## config.mk

```make
export PLATFORM = asap7
export DESIGN_NAME = irq_claim_controller
export DESIGN_NICKNAME = d
export VERILOG_FILES = /design/src/rtl/irq_pkg.sv /design/src/rtl/irq_prio_encoder.sv /design/src/rtl/irq_claim_controller.sv
export SDC_FILE = /design/constraint.sdc
export NUM_CORES = 1
export LEC_CHECK = 0
export ABC_AREA = 1
export ABC_CLOCK_PERIOD_IN_PS = 425
export BUFFER_PORTS_ARGS = -buffer_cell BUFx2_ASAP7_75t_R
export CAP_MARGIN = 15
export CELL_PAD_IN_SITES_DETAIL_PLACEMENT = 1
export CELL_PAD_IN_SITES_GLOBAL_PLACEMENT = 1
export CORE_AREA = 1 1 7.9 8.1
export CORNER = WC
export DETAILED_ROUTE_END_ITERATION = 8
export DIE_AREA = 0 0 8.9 9.1
export PLACE_DENSITY_LB_ADDON = 0.1
export SLEW_MARGIN = 20
export SYNTH_ARGS = -nofsm -noshare
export SYNTH_HDL_FRONTEND = slang
export SYNTH_SLANG_ARGS = --single-unit
```

## constraint.sdc

```tcl
# times in ps, capacitances in fF
create_clock -name clock -period 425 [get_ports clock]
set_input_delay 63.75 -clock clock [delete_from_list [all_inputs] [get_ports clock]]
set_output_delay 63.75 -clock clock [all_outputs]
set_load 0.5 [all_outputs]
```

## src/rtl/irq_pkg.sv

```systemverilog
// Shared types and defaults for the interrupt claim controller.
// Optional rotating priority is selected with IRQ_ROUND_ROBIN_EN.
package irq_pkg;

  localparam int IRQ_NUM_SRC = 9;
  localparam int IRQ_ID_W    = 4;

  localparam logic [IRQ_ID_W-1:0] IRQ_ID_NONE = '0;

  typedef enum logic [1:0] {
    IRQ_IDLE,
    IRQ_REQ,
    IRQ_SERVICE
  } irq_state_e;

endpackage

```

## src/rtl/irq_prio_encoder.sv

```systemverilog
// Masked priority encoder with a rotating start point.
// start_i=k begins the search at source k+1, wrapping past NUM_SRC.
module irq_prio_encoder
  import irq_pkg::*;
#(
  parameter int NUM_SRC  = IRQ_NUM_SRC,
  parameter int ID_WIDTH = IRQ_ID_W
) (
  input  logic [NUM_SRC-1:0]  req_i,
  input  logic [ID_WIDTH-1:0] start_i,
  output logic [ID_WIDTH-1:0] id_o,
  output logic                valid_o
);

  // first requesting source at or after the start index wins
  always_comb begin
    int base;
    int idx;
    logic [NUM_SRC-1:0] hit;
    id_o    = '0;
    valid_o = 1'b0;
    base    = int'(start_i);
    if (base >= NUM_SRC) base = 0;
    for (int k = 0; k < NUM_SRC; k++) begin
      idx = base + k;
      if (idx >= NUM_SRC) idx = idx - NUM_SRC;
      hit = req_i >> idx;
      if (!valid_o && hit[0]) begin
        valid_o = 1'b1;
        id_o    = ID_WIDTH'(idx + 1);
      end
    end
  end

endmodule

```

## src/rtl/irq_claim_controller.sv

```systemverilog
// Edge-latching interrupt merger with ack/claim and end-of-service.
// Define IRQ_ROUND_ROBIN_EN for rotating priority.
module irq_claim_controller
  import irq_pkg::*;
#(
  parameter int                 NUM_SRC     = IRQ_NUM_SRC,
  parameter logic [NUM_SRC-1:0] INVERT_MASK = '0,
  parameter int                 ID_WIDTH    = IRQ_ID_W
) (
  input  logic                clock,
  input  logic                reset_n,
  input  logic [NUM_SRC-1:0]  irq_src,
  input  logic [NUM_SRC-1:0]  enable_mask,
  output logic                irq_out,
  input  logic                irq_ack,
  output logic [ID_WIDTH-1:0] irq_id,
  input  logic                irq_done,
  output logic [NUM_SRC-1:0]  pending
);

  irq_state_e state_q, state_d;

  logic [NUM_SRC-1:0]  lvl;
  logic [NUM_SRC-1:0]  prev_q;
  logic [NUM_SRC-1:0]  rise;
  logic [NUM_SRC-1:0]  pend_q, pend_d;
  logic [NUM_SRC-1:0]  live;
  logic [NUM_SRC-1:0]  clr;
  logic [ID_WIDTH-1:0] id_q, id_d;
  logic [ID_WIDTH-1:0] start;
  logic [ID_WIDTH-1:0] win_id;
  logic                win_vld;
  logic                claim;

  assign lvl  = irq_src ^ INVERT_MASK;
  assign rise = lvl & ~prev_q;
  assign live = pend_q & enable_mask;

`ifdef IRQ_ROUND_ROBIN_EN
  logic [ID_WIDTH-1:0] last_q;

  assign start = last_q;

  // remember the last claimed ID to rotate the search origin
  always_ff @(posedge clock) begin
    if (!reset_n) begin
      last_q <= ID_WIDTH'(IRQ_ID_NONE);
    end else if (claim) begin
      last_q <= win_id;
    end
  end
`else
  assign start = ID_WIDTH'(IRQ_ID_NONE);
`endif

  irq_prio_encoder #(
    .NUM_SRC  (NUM_SRC),
    .ID_WIDTH (ID_WIDTH)
  ) u_enc (
    .req_i   (live),
    .start_i (start),
    .id_o    (win_id),
    .valid_o (win_vld)
  );

  // next state, claim decode and pending update
  always_comb begin
    state_d = state_q;
    claim   = 1'b0;
    id_d    = id_q;
    clr     = '0;
    unique case (state_q)
      IRQ_IDLE: begin
        if (|live) state_d = IRQ_REQ;
      end
      IRQ_REQ: begin
        if (!win_vld) begin
          state_d = IRQ_IDLE;
        end else if (irq_ack) begin
          state_d = IRQ_SERVICE;
          claim   = 1'b1;
          id_d    = win_id;
          clr     = NUM_SRC'(1) << (win_id - 1'b1);
        end
      end
      IRQ_SERVICE: begin
        if (irq_done) state_d = IRQ_IDLE;
      end
      default: state_d = IRQ_IDLE;
    endcase
    // a fresh edge beats the claim clear on the same bit
    pend_d = (pend_q & ~clr) | rise;
  end

  // state, edge history, pending bits and claimed ID
  always_ff @(posedge clock) begin
    if (!reset_n) begin
      state_q <= IRQ_IDLE;
      prev_q  <= '1;
      pend_q  <= '0;
      id_q    <= ID_WIDTH'(IRQ_ID_NONE);
    end else begin
      state_q <= state_d;
      prev_q  <= lvl;
      pend_q  <= pend_d;
      id_q    <= id_d;
    end
  end

  assign irq_out = (state_q == IRQ_REQ);
  assign irq_id  = id_q;
  assign pending = pend_q;

endmodule

```

# Yosys cells after proc, flatten, opt, wreduce, memory -nomap -nowiden
# Index checks and enable logic that the tools add are counted.
[totals] word_cells=63 output_inout_bits=14 regBits=24 in_bits=22
[classes] shifts=1 add_sub_neg=1 n_reduce_logical=20 n_bitwise=6 muxes=26 n_eq_ne=5
[ops] op="bitwise AND 9 bit" count=3
[ops] op="2-to-1 mux 9 bit" count=3
[ops] op="inverter 9 bit" count=2
[ops] op="2-to-1 mux 2 bit" count=6
[ops] op="2-to-1 mux 3 bit" count=4
[ops] op="2-to-1 mux 1 bit" count=10
[ops] op="OR 9 bit" count=1
[ops] op="OR reduction 9 bit" count=1
[ops] op="left shift 1 x 4 -> 9 bit (first input constant)" count=1
[ops] op="logical AND 1 bit" count=8
[ops] op="logical NOT 1 bit" count=8
[ops] op="2-to-1 mux 4 bit" count=2
[ops] op="case mux 2 bit (3 select lines)" count=1
[ops] op="AND reduction 3 bit" count=2
[ops] op="!= test 2 bit (second input constant)" count=2
[ops] op="subtractor 4 x 1 -> 4 bit (second input constant)" count=1
[ops] op="!= test 3 bit (second input constant)" count=1
[ops] op="equality test 2 x 1 -> 1 bit (second input constant)" count=1
[ops] op="equality test 2 bit (second input constant)" count=1
[ops] op="logical NOT 2 bit" count=1

# Longest topological paths before layout
# Gate-level depths: netlist (run 1).
[logic_depth] depth_word=34 mapped_depth=9 depth_no_buf=9

# By module
# From an unflattened synthesis (run 1), not the netlist that was laid out.
[unflattened] hier_cells=504 hier_area_um2=54.558
[by_module_without_submodules] mod="irq_prio_encoder" n_inst=1 area_each_um2=37.223 cells_each=361 seq_area_each_um2=0.000
[by_module_without_submodules] mod="irq_claim_controller" n_inst=1 area_each_um2=17.336 cells_each=143 seq_area_each_um2=6.998

# Least setup slack after synthesis (run 1)
# OpenSTA, ideal clock, no wires.
[synth_path] kind="register -> register" startpoint="register pend_q[1] (netlist: pending[1])" endpoint="register id_q[3] (netlist: irq_id[3])" path_slack_ps=59.4 stages_incl_launch_ff=10 arrival_ps=335.7 setup_ps=29.9 path_cell_list="DFFHQNx1 INVx4 NAND2x2 NAND2x2 NOR2x2 NAND2x2 OAI21x1 INVx4 NAND2x1 AOI21x1"
[synth_between] elab_chain_len=25
[synth_lines] element="start, declared" line_no="irq_claim_controller.sv:26" rtl="logic [NUM_SRC-1:0] pend_q, pend_d;"
[synth_lines] element="start signal, assigned" line_no="irq_claim_controller.sv:105" rtl="pend_q <= pend_d;"
[synth_lines] element="bitwise AND 9 bit *" line_no="irq_claim_controller.sv:37" rtl="assign live = pend_q & enable_mask;"
[synth_lines] element="logical AND 1 bit *" line_no="irq_prio_encoder.sv:28" rtl="if (!valid_o && hit[0]) begin"
[synth_lines] element="2-to-1 mux 1 bit *" line_no="irq_prio_encoder.sv:28"
[synth_lines] element="logical NOT 1 bit" line_no="irq_prio_encoder.sv:28"
[synth_lines] element="logical AND 1 bit" line_no="irq_prio_encoder.sv:28"
[synth_lines] element="2-to-1 mux 1 bit *" line_no="irq_prio_encoder.sv:28"
[synth_lines] element="logical NOT 1 bit" line_no="irq_prio_encoder.sv:28"
[synth_lines] element="logical AND 1 bit" line_no="irq_prio_encoder.sv:28"
[synth_lines] element="[... 9 more ...]"
[synth_lines] element="2-to-1 mux 1 bit *" line_no="irq_prio_encoder.sv:28"
[synth_lines] element="logical NOT 1 bit" line_no="irq_prio_encoder.sv:28"
[synth_lines] element="logical AND 1 bit" line_no="irq_prio_encoder.sv:28"
[synth_lines] element="2-to-1 mux 1 bit" line_no="irq_prio_encoder.sv:28"
[synth_lines] element="logical NOT 1 bit" line_no="irq_prio_encoder.sv:28"
[synth_lines] element="logical AND 1 bit" line_no="irq_prio_encoder.sv:28"
[synth_lines] element="2-to-1 mux 1 bit" line_no="irq_prio_encoder.sv:28"
[synth_lines] element="AND reduction 3 bit (no line)"
[synth_lines] element="end signal, assigned" line_no="irq_claim_controller.sv:101" rtl="id_q <= ID_WIDTH'(IRQ_ID_NONE);"
[synth_lines] element="end signal, assigned" line_no="irq_claim_controller.sv:106" rtl="id_q <= id_d;"
[synth_lines] element="end, declared" line_no="irq_claim_controller.sv:29" rtl="logic [ID_WIDTH-1:0] id_q, id_d;"
# Mark *: on every way between the ends. The rest lies on a longest branch, timed or not.
# A chain may end at the register's enable or synchronous reset.

# Final worst setup path (run 1)
[layout_path] startpoint="register state_q[0]" endpoint="register id_q[2] (netlist: irq_id[2])"
[layout_between] elab_chain_len=2
[layout_lines] element="start, declared" line_no="irq_claim_controller.sv:21" rtl="irq_state_e state_q, state_d;"
[layout_lines] element="start signal, assigned" line_no="irq_claim_controller.sv:103" rtl="state_q <= state_d;"
[layout_lines] element="equality test 2 x 1 -> 1 bit" line_no="irq_claim_controller.sv:72" rtl="unique case (state_q)"
[layout_lines] element="AND reduction 3 bit (no line)"
# No other way between the ends.

==> run_results.csv, run 1 <==
group,metric,value,unit
global_route,grt_overflow,0,
worst_hold_path,holdCritPathClass,"in -> reg",
outcome,status,"completed",
route,vias,1233,
placed_design,post-place-ws,47.1,ps
power_and_ir_drop,leakagePower,0.278,µW
route,drc,0,
synthesis,syn_nets,174,
clocking,clock_latency,74,ps
setup_path,criticalPathCategory,"reg -> reg",
clocking,path_clk_slew,64,ps
setup_path,crit_path_start_kind,"register",
setup_path,cp.buffers_inverters,2,
layout,final_net_count,214,
die,core_area,48.1,µm²
layout,fillers,343,
placed_design,post_dp_cell_area,22.8,µm²
die,pin_count,36,
layout,final_common_cell,"BUFx2",
clocking,clockBufferDepth,2,
die,die_x,8.90,µm
timing,setup_ws,41.4,ps
synthesis,syn-instance-count,152,
clocking,holdBufCountCts,0,
timing,fin_crit,384,ps
synthesis,synth-async-reset-ratio,0,
placed_design,globalplace.congestion,0.489,
route,drt_first_pass_iters,2,
timing,finalSetupTns,0,ps
timing,hold_ws,12.2,ps
layout,instances_no_fill,243,
clocking,cts_buffers,3,
route,wl_m4,23,µm
setup_path,max_stage_delay,109,ps
route,drt_iter0_markers,31,
clocking,cts_resized,0,
timing,fmax,2610,MHz
power_and_ir_drop,power.density,4700,mW/mm²
die,row_count,26,
route,drt-m2-wl,132,µm
global_route,grt_pass1_wl,543,µm
layout,multi_input_area,10.0,µm²
flow_run,max_cap_viol_count,0,
setup_path,critPathRequiredTime,478,ps
layout,area_growth,23.6,%
synthesis,synth_cell_type_count,21,
layout,n_antenna_cell,0,
global_route,grt_usage,0.0548,
placed_design,port_buffers,35,
clocking,htreeDepth,1,
timing,relSlewSlack,0.495,
synthesis,synth-seq-cells,24,
clocking,cts-root-buf,"BUFx2",
route,maxUsedRoutingLayer,"M5",
timing,setup_viol,0,
die,die-area,81.0,µm²
timing,slew_violations,0,
global_route,grt_pass1_vias,1339,
timing,worst_pin_slew,162,ps
setup_path,path_max_fanout,7,
route,wl_per_cell,1.32,µm
setup_path,critical_path.top_delay_family,"flip-flops",
clocking,cts_sinks,24,
placed_design,post-dp-hpwl,269,µm
layout,drive_above_1_share,0.387,
route,wl,321,µm
route,dr_wl_m3,143,µm
setup_path,endpoint_kind,"register",
global_route,grt_max_degree,22,
synthesis,ys.flop_type,"DFFHQNx1",
placed_design,placed_cells,239,
die,die-height,9.10,µm
synthesis,yosysSeqAreaShare,0.374,
setup_path,cp.arrival,436,ps
synthesis,yosysWarningCount,1,
clocking,cts_tree,"built",
layout,ff_latch_area,7.00,µm²
power_and_ir_drop,peakVddDrop,0.000875,V
timing,grt_setup_unrepaired,"false",
synthesis,syn_area,18.7,µm²
route,antenna_left,0,
timing,post-route-period-util,0.903,
setup_path,crit_slowest_cell,"DFFHQNx1",
clocking,cts_setup_buffers,0,
layout,final_cell_mix,"BUFx2 (39), NAND2x1 (28), DFFHQNx1 (24), INVx1 (20), AOI21x1 (14)",
timing,hold_viol,0,
layout,design_area,23.1,µm²
setup_path,cp_cell_sequence,"INVx1 > AND3x1 > OAI21x1 > INVx4 > NAND2x1 > AOI21x1",
timing,fin_skew,6.94,ps
synthesis,avgSynthCellArea,0.123,µm²
die,start_util,0.389,
route,vias_per_cell,5.07,
==> cells by family after synthesis <==
| logic type | share of synthesized area |
|---|---|
| AOI/OAI and AO/OA | 0.187 |
| buffers and inverters | 0.0896 |
| and+or+nand+nor | 0.350 |
| DFF | 0.374 |
==> registers in the layout, summed over array words and instances, names as in the netlist <==
register and cells:
pending 9, irq_id 4, state_q 2, prev_q 9
==> cell type report <==
type | count | area share
Sequential cell | 24 | 0.302
Clock buffer | 4 | 0.0145
Multi-Input combinational cell | 97 | 0.434
Inverter | 29 | 0.0662
Timing Repair Buffer | 37 | 0.117
Tap cell | 52 | 0.0655
==> final timing paths <==
check                           cells past startpoint  slack, ps  startpoint          to
worst min register to register                      2         91   prev_q[5]  pending[5]
worst max-delay path                                6         41  state_q[0]   irq_id[2]
worst min-delay path                                3         12  irq_src[5]  pending[5]
worst max register to register                      6         41  state_q[0]   irq_id[2]
==> stage by stage <==
step | utilization | power, µW
2_1_floorplan | - | 78.3
3_3_place_gp | 0.474 | 85.6
3_5_place_dp | 0.474 | 86.0
4_1_cts | 0.481 | 109
5_1_grt | 0.481 | 112
6_report | 0.481 | 109
==> routing by layer <==
metal  track usage  vias to the layer above
M1               -                      544
M2           0.107                      615
M3           0.107                       51
M4          0.0221                       23
M5          0.0338                        0
M6               0                        0
M7               0                        -
==> synthesized netlist by cell type (4+ instances only) <==
master	count	area, µm²
AND2x2	6	0.525
NAND2x2	5	0.729
NAND2x1	28	2.45
INVx1	20	0.875
AOI21x1	14	1.63
INVx3	5	0.365
AO21x1	5	0.437
NAND3x1	4	0.642
DFFHQNx1	24	7.00
AND3x1	4	0.350
OR2x2	9	0.787
OAI21x1	9	1.05
NOR2x1	6	0.525
==> where the power goes <==
group | switching [µW] | internal [µW] | leakage, µW
Combinational | 14.4 | 11.5 | 0.204
Clock | 16.0 | 9.04 | 0.00471
Sequential | 1.84 | 55.5 | 0.0693
==> worst min-delay path: stages <==
cell and delay [ps]:
BUFx2 25, NAND2x1 15, AOI21x1 14
(Power assumes the default switching activity.)
==> run 2: changes to the inputs <==
--- a/config.mk
+++ b/config.mk
@@ -11,12 +11,14 @@
 export CAP_MARGIN = 15
 export CELL_PAD_IN_SITES_DETAIL_PLACEMENT = 1
 export CELL_PAD_IN_SITES_GLOBAL_PLACEMENT = 1
-export CORE_AREA = 1 1 7.9 8.1
+export CORE_AREA = 1.2 1.2 12.1 12.3
 export CORNER = WC
 export DETAILED_ROUTE_END_ITERATION = 8
-export DIE_AREA = 0 0 8.9 9.1
+export DIE_AREA = 0 0 13.3 13.5
 export PLACE_DENSITY_LB_ADDON = 0.1
 export SLEW_MARGIN = 20
 export SYNTH_ARGS = -nofsm -noshare
 export SYNTH_HDL_FRONTEND = slang
+export SYNTH_HIERARCHICAL = 1
+export SYNTH_MINIMUM_KEEP_SIZE = 0
 export SYNTH_SLANG_ARGS = --single-unit
==> run 2 against run 1 <==
Effect of this change: the flow now finishes with violations (negative setup slack); clock-buffer cell count is 1 lower; critical path depth up 16; register-to-register slack got worse by 290 ps; maximum frequency down 43%; cell area grew to 2.8 times the previous value; global-route usage is 4.8 points higher; clock skew down 1.9 ps; non-clock buffer count is 79 higher; clock power grew 11%; die area is 120% higher.
==> run_results.csv, run 2 <==
group,metric,value,unit
synthesis,yosysMostFrequentCell,"NAND2x1",
timing,relSlewSlack,0.449,
clocking,cts_sinks,24,
route,vias,4599,
timing,worst_pin_slew,176,ps
global_route,grt_overflow,0,
clocking,htreeDepth,1,
clocking,clock_latency,79,ps
setup_path,path_max_fanout,4,
setup_path,crit_slowest_cell,"DFFHQNx1",
layout,final_common_cell,"BUFx2",
setup_path,cp-startpoint,"pending[0]",
synthesis,syn-instance-count,504,
layout,final_net_count,634,
worst_hold_path,min_from,"irq_src[1]",
clocking,path_clk_slew,43,ps
synthesis,yosysWarningCount,33,
route,vias_per_cell,6.66,
timing,fin_crit,669,ps
worst_hold_path,holdCritPathClass,"in -> reg",
die,pin_count,36,
die,die_x,13.3,µm
power_and_ir_drop,peakVddDrop,0.00269,V
route,antenna_left,0,
die,core_area,117,µm²
setup_path,critPathRequiredTime,481,ps
setup_path,endpoint_kind,"register",
route,wl_per_cell,2.17,µm
clocking,cts_buffers,3,
route,wl,1500,µm
outcome,violations,"negative setup slack",
layout,final_cell_mix,"BUFx2 (99), NAND2x1 (61), INVx1 (59), AOI21x1 (55), OAI21x1 (50)",
synthesis,avgSynthCellArea,0.108,µm²
placed_design,port_buffers,35,
timing,finalSetupTns,-3181,ps
synthesis,synth-async-reset-ratio,0,
route,wl_m4,141,µm
timing,post-route-period-util,1.58,
timing,hold_viol,0,
die,die-height,13.5,µm
route,dr_wl_m3,708,µm
clocking,clockBufferDepth,2,
synthesis,ys.flop_type,"DFFHQNx1",
timing,setup_viol,15,
power_and_ir_drop,leakagePower,0.862,µW
layout,area_growth,19.6,%
timing,fmax,1490,MHz
global_route,grt_max_degree,17,
setup_path,criticalPathCategory,"reg -> reg",
synthesis,synth-seq-cells,24,
route,drt-m2-wl,615,µm
synthesis,yosysTopAreaCell,"DFFHQNx1",
outcome,status,"finished, violations left",
route,drc,0,
setup_path,cp.buffers_inverters,3,
placed_design,post-dp-hpwl,1270,µm
setup_path,r2r_start,"pending[0]",
setup_path,cp_cell_sequence,"INVx2 > AND2x4 > INVx4 > AOI211x1 > OAI21x1 > NAND3x1 > BUFx3 > AND2x2 > AOI21x1 > OAI21x1 > AOI21x1 > OAI21x1 > NOR2x1 > NAND2x1 > NOR2x1 > NAND2x2 > OR2x6 > NOR2x2 > NOR2x2 > OAI21x1 > OAI21x1 > AOI21x1",
die,row_count,40,
synthesis,synth_top_area_frac,0.128,
setup_path,crit_path_start_kind,"register",
synthesis,synthTopCellsByCount,"NAND2x1 (67), INVx1 (66), AOI21x1 (55)",
synthesis,synth_cell_type_count,31,
layout,drive_above_1_share,0.370,
power_and_ir_drop,power.density,4080,mW/mm²
route,drt_iter0_markers,51,
global_route,grt_usage,0.103,
route,drt_first_pass_iters,4,
clocking,cts_tree,"built",
synthesis,yosysSeqAreaShare,0.128,
setup_path,cp.arrival,726,ps
timing,slew_violations,0,
route,maxUsedRoutingLayer,"M5",
synthesis,synth_area_leaders,"DFFHQNx1 (13%), AOI21x1 (12%), NAND2x1 (11%), OAI21x1 (11%), NOR2x1 (8.2%)",
timing,setup_ws,-244,ps
die,start_util,0.465,
die,die-area,180,µm²
timing,grt_setup_unrepaired,"true",
setup_path,critical_path.top_delay_family,"simple AND/OR/NAND/NOR gates",
timing,fin_skew,5.03,ps
synthesis,syn_area,54.6,µm²
clocking,cts-root-buf,"BUFx4",
layout,n_antenna_cell,0,
layout,fin_util,0.557,
global_route,grt_pass1_vias,4501,
placed_design,globalplace.congestion,0.634,
power_and_ir_drop,total_power,266,µW
flow_run,max_cap_viol_count,0,
setup_path,max_stage_delay,86,ps
global_route,grt_pass1_wl,2360,µm
setup_path,crit_top_cell,"OAI21x1",
## run 2: power by group
part | switching [µW] | internal, µW
sequential | 1.88 | 57.7
combinational | 103 | 74.9
clock | 17.0 | 10.8
total | 122 | 143
## run 2: cells by family after synthesis
group / Yosys count / synth area share
and+or+nand+nor: 218 / 0.428
DFF: 24 / 0.128
other: 1 / 0.000802
xor gates and xnor gates: 1 / 0.00294
AOI/OAI and AO/OA: 159 / 0.326
buffers and inverters: 101 / 0.114
## run 2: repair_timing
action,in CTS,in global routing
setup endpoints to repair,15,15
setup buffers,8,7
gates resized for setup,14,4
hold buffers,0,0
pin swaps,23,15
## run 2: path summary, 6_finish.rpt
check	endpoint	slack, ps	cells past startpoint
max	pending[1]	-244	22
min	pending[1]	14	3
max reg2reg	pending[1]	-244	22
min reg2reg	pending[1]	91	2
## run 2: stage by stage
stage	setup slack [ps]	cells	area, µm²	hold slack (ps)
after floorplan	-284	507	55.2	74.2
after global placement	-247	675	63.3	90.8
after detailed placement	-247	675	63.3	92.2
after CTS	-242	686	64.8	13.8
after global routing	-271	691	65.3	14.2
final	-244	691	65.3	14.4
## run 2: metal layers
layer,track usage,vias to the layer above
M7,0,-
M6,0,0
M1,-,1836
M5,0.0171,0
M4,0.0173,33
M2,0.259,2501
M3,0.205,229
## run 2: layout make-up
cell class | instances | area [µm²]
inverter | 85 | 4.30
sequential | 24 | 7.00
fill | 955 | 51.9
timing repair buffer | 116 | 8.94
clock inverter | 1 | 0.0729
multi-input combinational | 378 | 42.2
tie | 4 | 0.175
tap | 80 | 2.33
clock buffer | 3 | 0.306
## run 2: tightest hold or removal path, cell delays in order
cell and delay (ps):
BUFx2 25, NAND2x1 16, AOI21x1 14
==> run 3: changes to the inputs <==
--- a/config.mk
+++ b/config.mk
@@ -5,16 +5,15 @@
 export SDC_FILE = /design/constraint.sdc
 export NUM_CORES = 1
 export LEC_CHECK = 0
-export ABC_AREA = 1
 export ABC_CLOCK_PERIOD_IN_PS = 425
 export BUFFER_PORTS_ARGS = -buffer_cell BUFx2_ASAP7_75t_R
 export CAP_MARGIN = 15
 export CELL_PAD_IN_SITES_DETAIL_PLACEMENT = 1
 export CELL_PAD_IN_SITES_GLOBAL_PLACEMENT = 1
-export CORE_AREA = 1.2 1.2 12.1 12.3
+export CORE_AREA = 1.2 1.2 11.6 11.8
 export CORNER = WC
 export DETAILED_ROUTE_END_ITERATION = 8
-export DIE_AREA = 0 0 13.3 13.5
+export DIE_AREA = 0 0 12.8 13
 export PLACE_DENSITY_LB_ADDON = 0.1
 export SLEW_MARGIN = 20
 export SYNTH_ARGS = -nofsm -noshare
==> run 3 against run 2 <==
Effect of this change: the run still ends with negative setup slack unresolved; sequential share of layout area increased by 1.6 points; wire length decreased by 2.7%; clock skew increased by 2.8 ps; via count increased by 2.5%; largest cell class unchanged; synthesized cell count decreased by 8.1%; worst setup slack got worse by 14 ps; worst hold slack got worse by 4.4 ps; combinational power decreased by 32%; clock-buffer cell count unchanged.
==> run_results.csv, run 3 <==
group,metric,value,unit
placed_design,globalplace.congestion,0.578,
setup_path,reg2reg_to,"pending[0]",
power_and_ir_drop,leakagePower,0.778,µW
timing,fin_crit,683,ps
global_route,grt_max_degree,55,
global_route,grt_overflow,0,
synthesis,synth_area_leaders,"DFFHQNx1 (14%), AND2x2 (8.5%), OA21x2 (7.2%), NAND2x1 (6.7%), AO21x1 (5.1%)",
outcome,status,"finished, violations left",
setup_path,max_stage_delay,91,ps
synthesis,syn-instance-count,463,
die,row_count,38,
route,vias,4713,
global_route,grt_usage,0.105,
clocking,holdBufCountCts,0,
timing,worst_pin_slew,163,ps
setup_path,crit_path_start_kind,"register",
timing,fmax,1460,MHz
route,wl_per_cell,2.40,µm
setup_path,cp_cell_sequence,"INVx1 > AND2x4 > OR4x1 > OA21x2 > AND5x1 > AO22x2 > NAND2x1 > OA211x2 > NAND3x1 > OR2x2 > INVx1 > OR4x2 > OR5x2 > AO22x1 > AND2x2",
global_route,grt_pass1_vias,4361,
setup_path,r2r_start,"pending[5]",
layout,fillers,881,
layout,drive_above_1_share,0.471,
placed_design,post-dp-hpwl,1090,µm
setup_path,cp.arrival,758,ps
route,wl,1460,µm
setup_path,crit_slowest_cell,"DFFHQNx1",
die,die-height,13,µm
setup_path,critPathRequiredTime,499,ps
synthesis,yosysMostFrequentCell,"AND2x2",
clocking,clock_latency,73,ps
power_and_ir_drop,peakVddDrop,0.00246,V
synthesis,synth-seq-cells,24,
layout,instances_no_fill,609,
die,die_x,12.8,µm
route,antenna_left,0,
layout,area_growth,14.6,%
timing,setup_ws,-258,ps
synthesis,synth_top_area_frac,0.141,
timing,post-route-period-util,1.61,
route,drc,0,
setup_path,cp-startpoint,"pending[5]",
clocking,cts_buffers,3,
clocking,cts_tree,"built",
clocking,htreeDepth,1,
timing,hold_viol,0,
worst_hold_path,min_to,"prev_q[3]",
setup_path,crit_top_cell,"INVx1",
synthesis,avgSynthCellArea,0.107,µm²
placed_design,post-place-ws,-260,ps
layout,n_antenna_cell,0,
route,vias_per_cell,7.74,
placed_design,port_buffers,35,
layout,final_common_cell,"BUFx2",
clocking,cts-root-buf,"BUFx2",
die,die-area,166,µm²
die,pin_count,36,
clocking,path_clk_slew,58,ps
setup_path,endpoint_kind,"register",
die,start_util,0.468,
setup_path,worstRegToRegCells,15,
clocking,cts_sinks,24,
worst_hold_path,whs_path_depth,3,
route,drt_first_pass_iters,4,
synthesis,yosysWarningCount,33,
layout,final_cell_mix,"BUFx2 (92), AND2x2 (44), NAND2x1 (38), OA21x2 (35), INVx1 (31)",
timing,slew_violations,0,
die,core_area,106,µm²
worst_hold_path,min_from,"irq_src[3]",
outcome,violations,"negative setup slack",
synthesis,synth_cell_type_count,45,
flow_run,max_cap_viol_count,0,
worst_hold_path,holdCritPathClass,"in -> reg",
timing,grt_setup_unrepaired,"true",
timing,fin_skew,7.86,ps
clocking,clockBufferDepth,2,
global_route,grt_pass1_wl,2260,µm
route,drt_iter0_markers,173,
synthesis,syn_area,49.5,µm²
synthesis,yosysSeqAreaShare,0.141,
setup_path,criticalPathCategory,"reg -> reg",
timing,relSlewSlack,0.491,
placed_design,placed_cells,596,
setup_path,reg2reg_setup_slack,-258,ps
power_and_ir_drop,power.density,3560,mW/mm²
timing,setup_viol,15,
synthesis,ys.flop_type,"DFFHQNx1",
layout,final_net_count,557,
setup_path,path_max_fanout,6,
synthesis,yosysTopAreaCell,"DFFHQNx1",
synthesis,synthTopCellsByCount,"AND2x2 (48), NAND2x1 (38), INVx1 (37)",
synthesis,synth-async-reset-ratio,0,
-- run 3: where the power goes --
part | leakage (µW) | switching [µW] | total, µW | internal, µW
registers | 0.0699 | 2.13 | 59.8 | 57.6
logic | 0.705 | 61.6 | 122 | 59.4
clock network | 0.00283 | 14.8 | 20.5 | 5.74
total | 0.778 | 78.5 | 202 | 123
-- run 3: critical path: cells and delay by family, from the launching register on --
family                 cells  cell delay [ps]
and+or+nand+nor            9              384
DFF                        1               91
buffers and inverters      2               38
AOI/OAI and AO/OA          4              171
-- run 3: worst max-delay path by stage --
stage          cells past startpoint         end  slack (ps)
2_1_floorplan                     16  pending[1]        -285
3_3_place_gp                      13  pending[7]        -251
3_5_place_dp                      14  pending[0]        -260
4_1_cts                           15  pending[0]        -254
5_1_grt                           15  pending[0]        -275
6_report                          15  pending[0]        -258
-- run 3: metal layers --
layer | routed length (µm) | part of all wire | track usage | vias to the layer above
M3 | 735 | 0.50 | 0.228 | 321
M1 | - | - | - | 1798
M4 | 140 | 0.096 | 0.0153 | 37
M5 | 25 | 0.017 | 0.00823 | 0
M6 | 0 | 0 | 0 | 0
M2 | 559 | 0.38 | 0.249 | 2557
M7 | 0 | 0 | 0 | -
-- run 3: logic make-up after synthesis --
logic type             count (synthesis)  synth area share
AND/OR/NAND/NOR                      192             0.366
AO/OA/AOI/OAI                        153             0.361
buffers and inverters                 91             0.124
flip-flops                            24             0.141
XOR/XNOR                               2           0.00648
other                                  1          0.000884
-- run 3: metrics by stage --
| stage | TNS (ps) | hold WS [ps] | util | instance area [µm²] | power (µW) |
|---|---|---|---|---|---|
| finish | -3317 | 9.96 | 0.536 | 56.7 | 202 |
| global route | -3576 | 5.07 | 0.536 | 56.7 | 210 |
| CTS | -3355 | 9.01 | 0.533 | 56.4 | 196 |
| detailed placement | -3387 | 87.2 | 0.523 | 55.4 | 172 |
| global placement | -3269 | 86.3 | 0.523 | 55.4 | 171 |
| floorplan | -3478 | 68.9 | - | 50.6 | 155 |
-- run 3: layout make-up --
type / instances / area [µm²] / share of cell area
clock buffer: 3 / 0.219 / 0.00386
inverter: 45 / 2.20 / 0.0388
multi-input combinational: 347 / 36.8 / 0.648
sequential: 24 / 7.00 / 0.123
tap: 76 / 2.22 / 0.0391
tie: 12 / 0.525 / 0.00925
timing repair buffer: 102 / 7.80 / 0.137
-- run 3: repair_timing --
item,CTS,global route
gates resized for setup,13,5
setup endpoints to repair,15,15
pin swaps,11,9
setup buffers,8,5
gates cloned,0,0
hold endpoints to repair,0,0
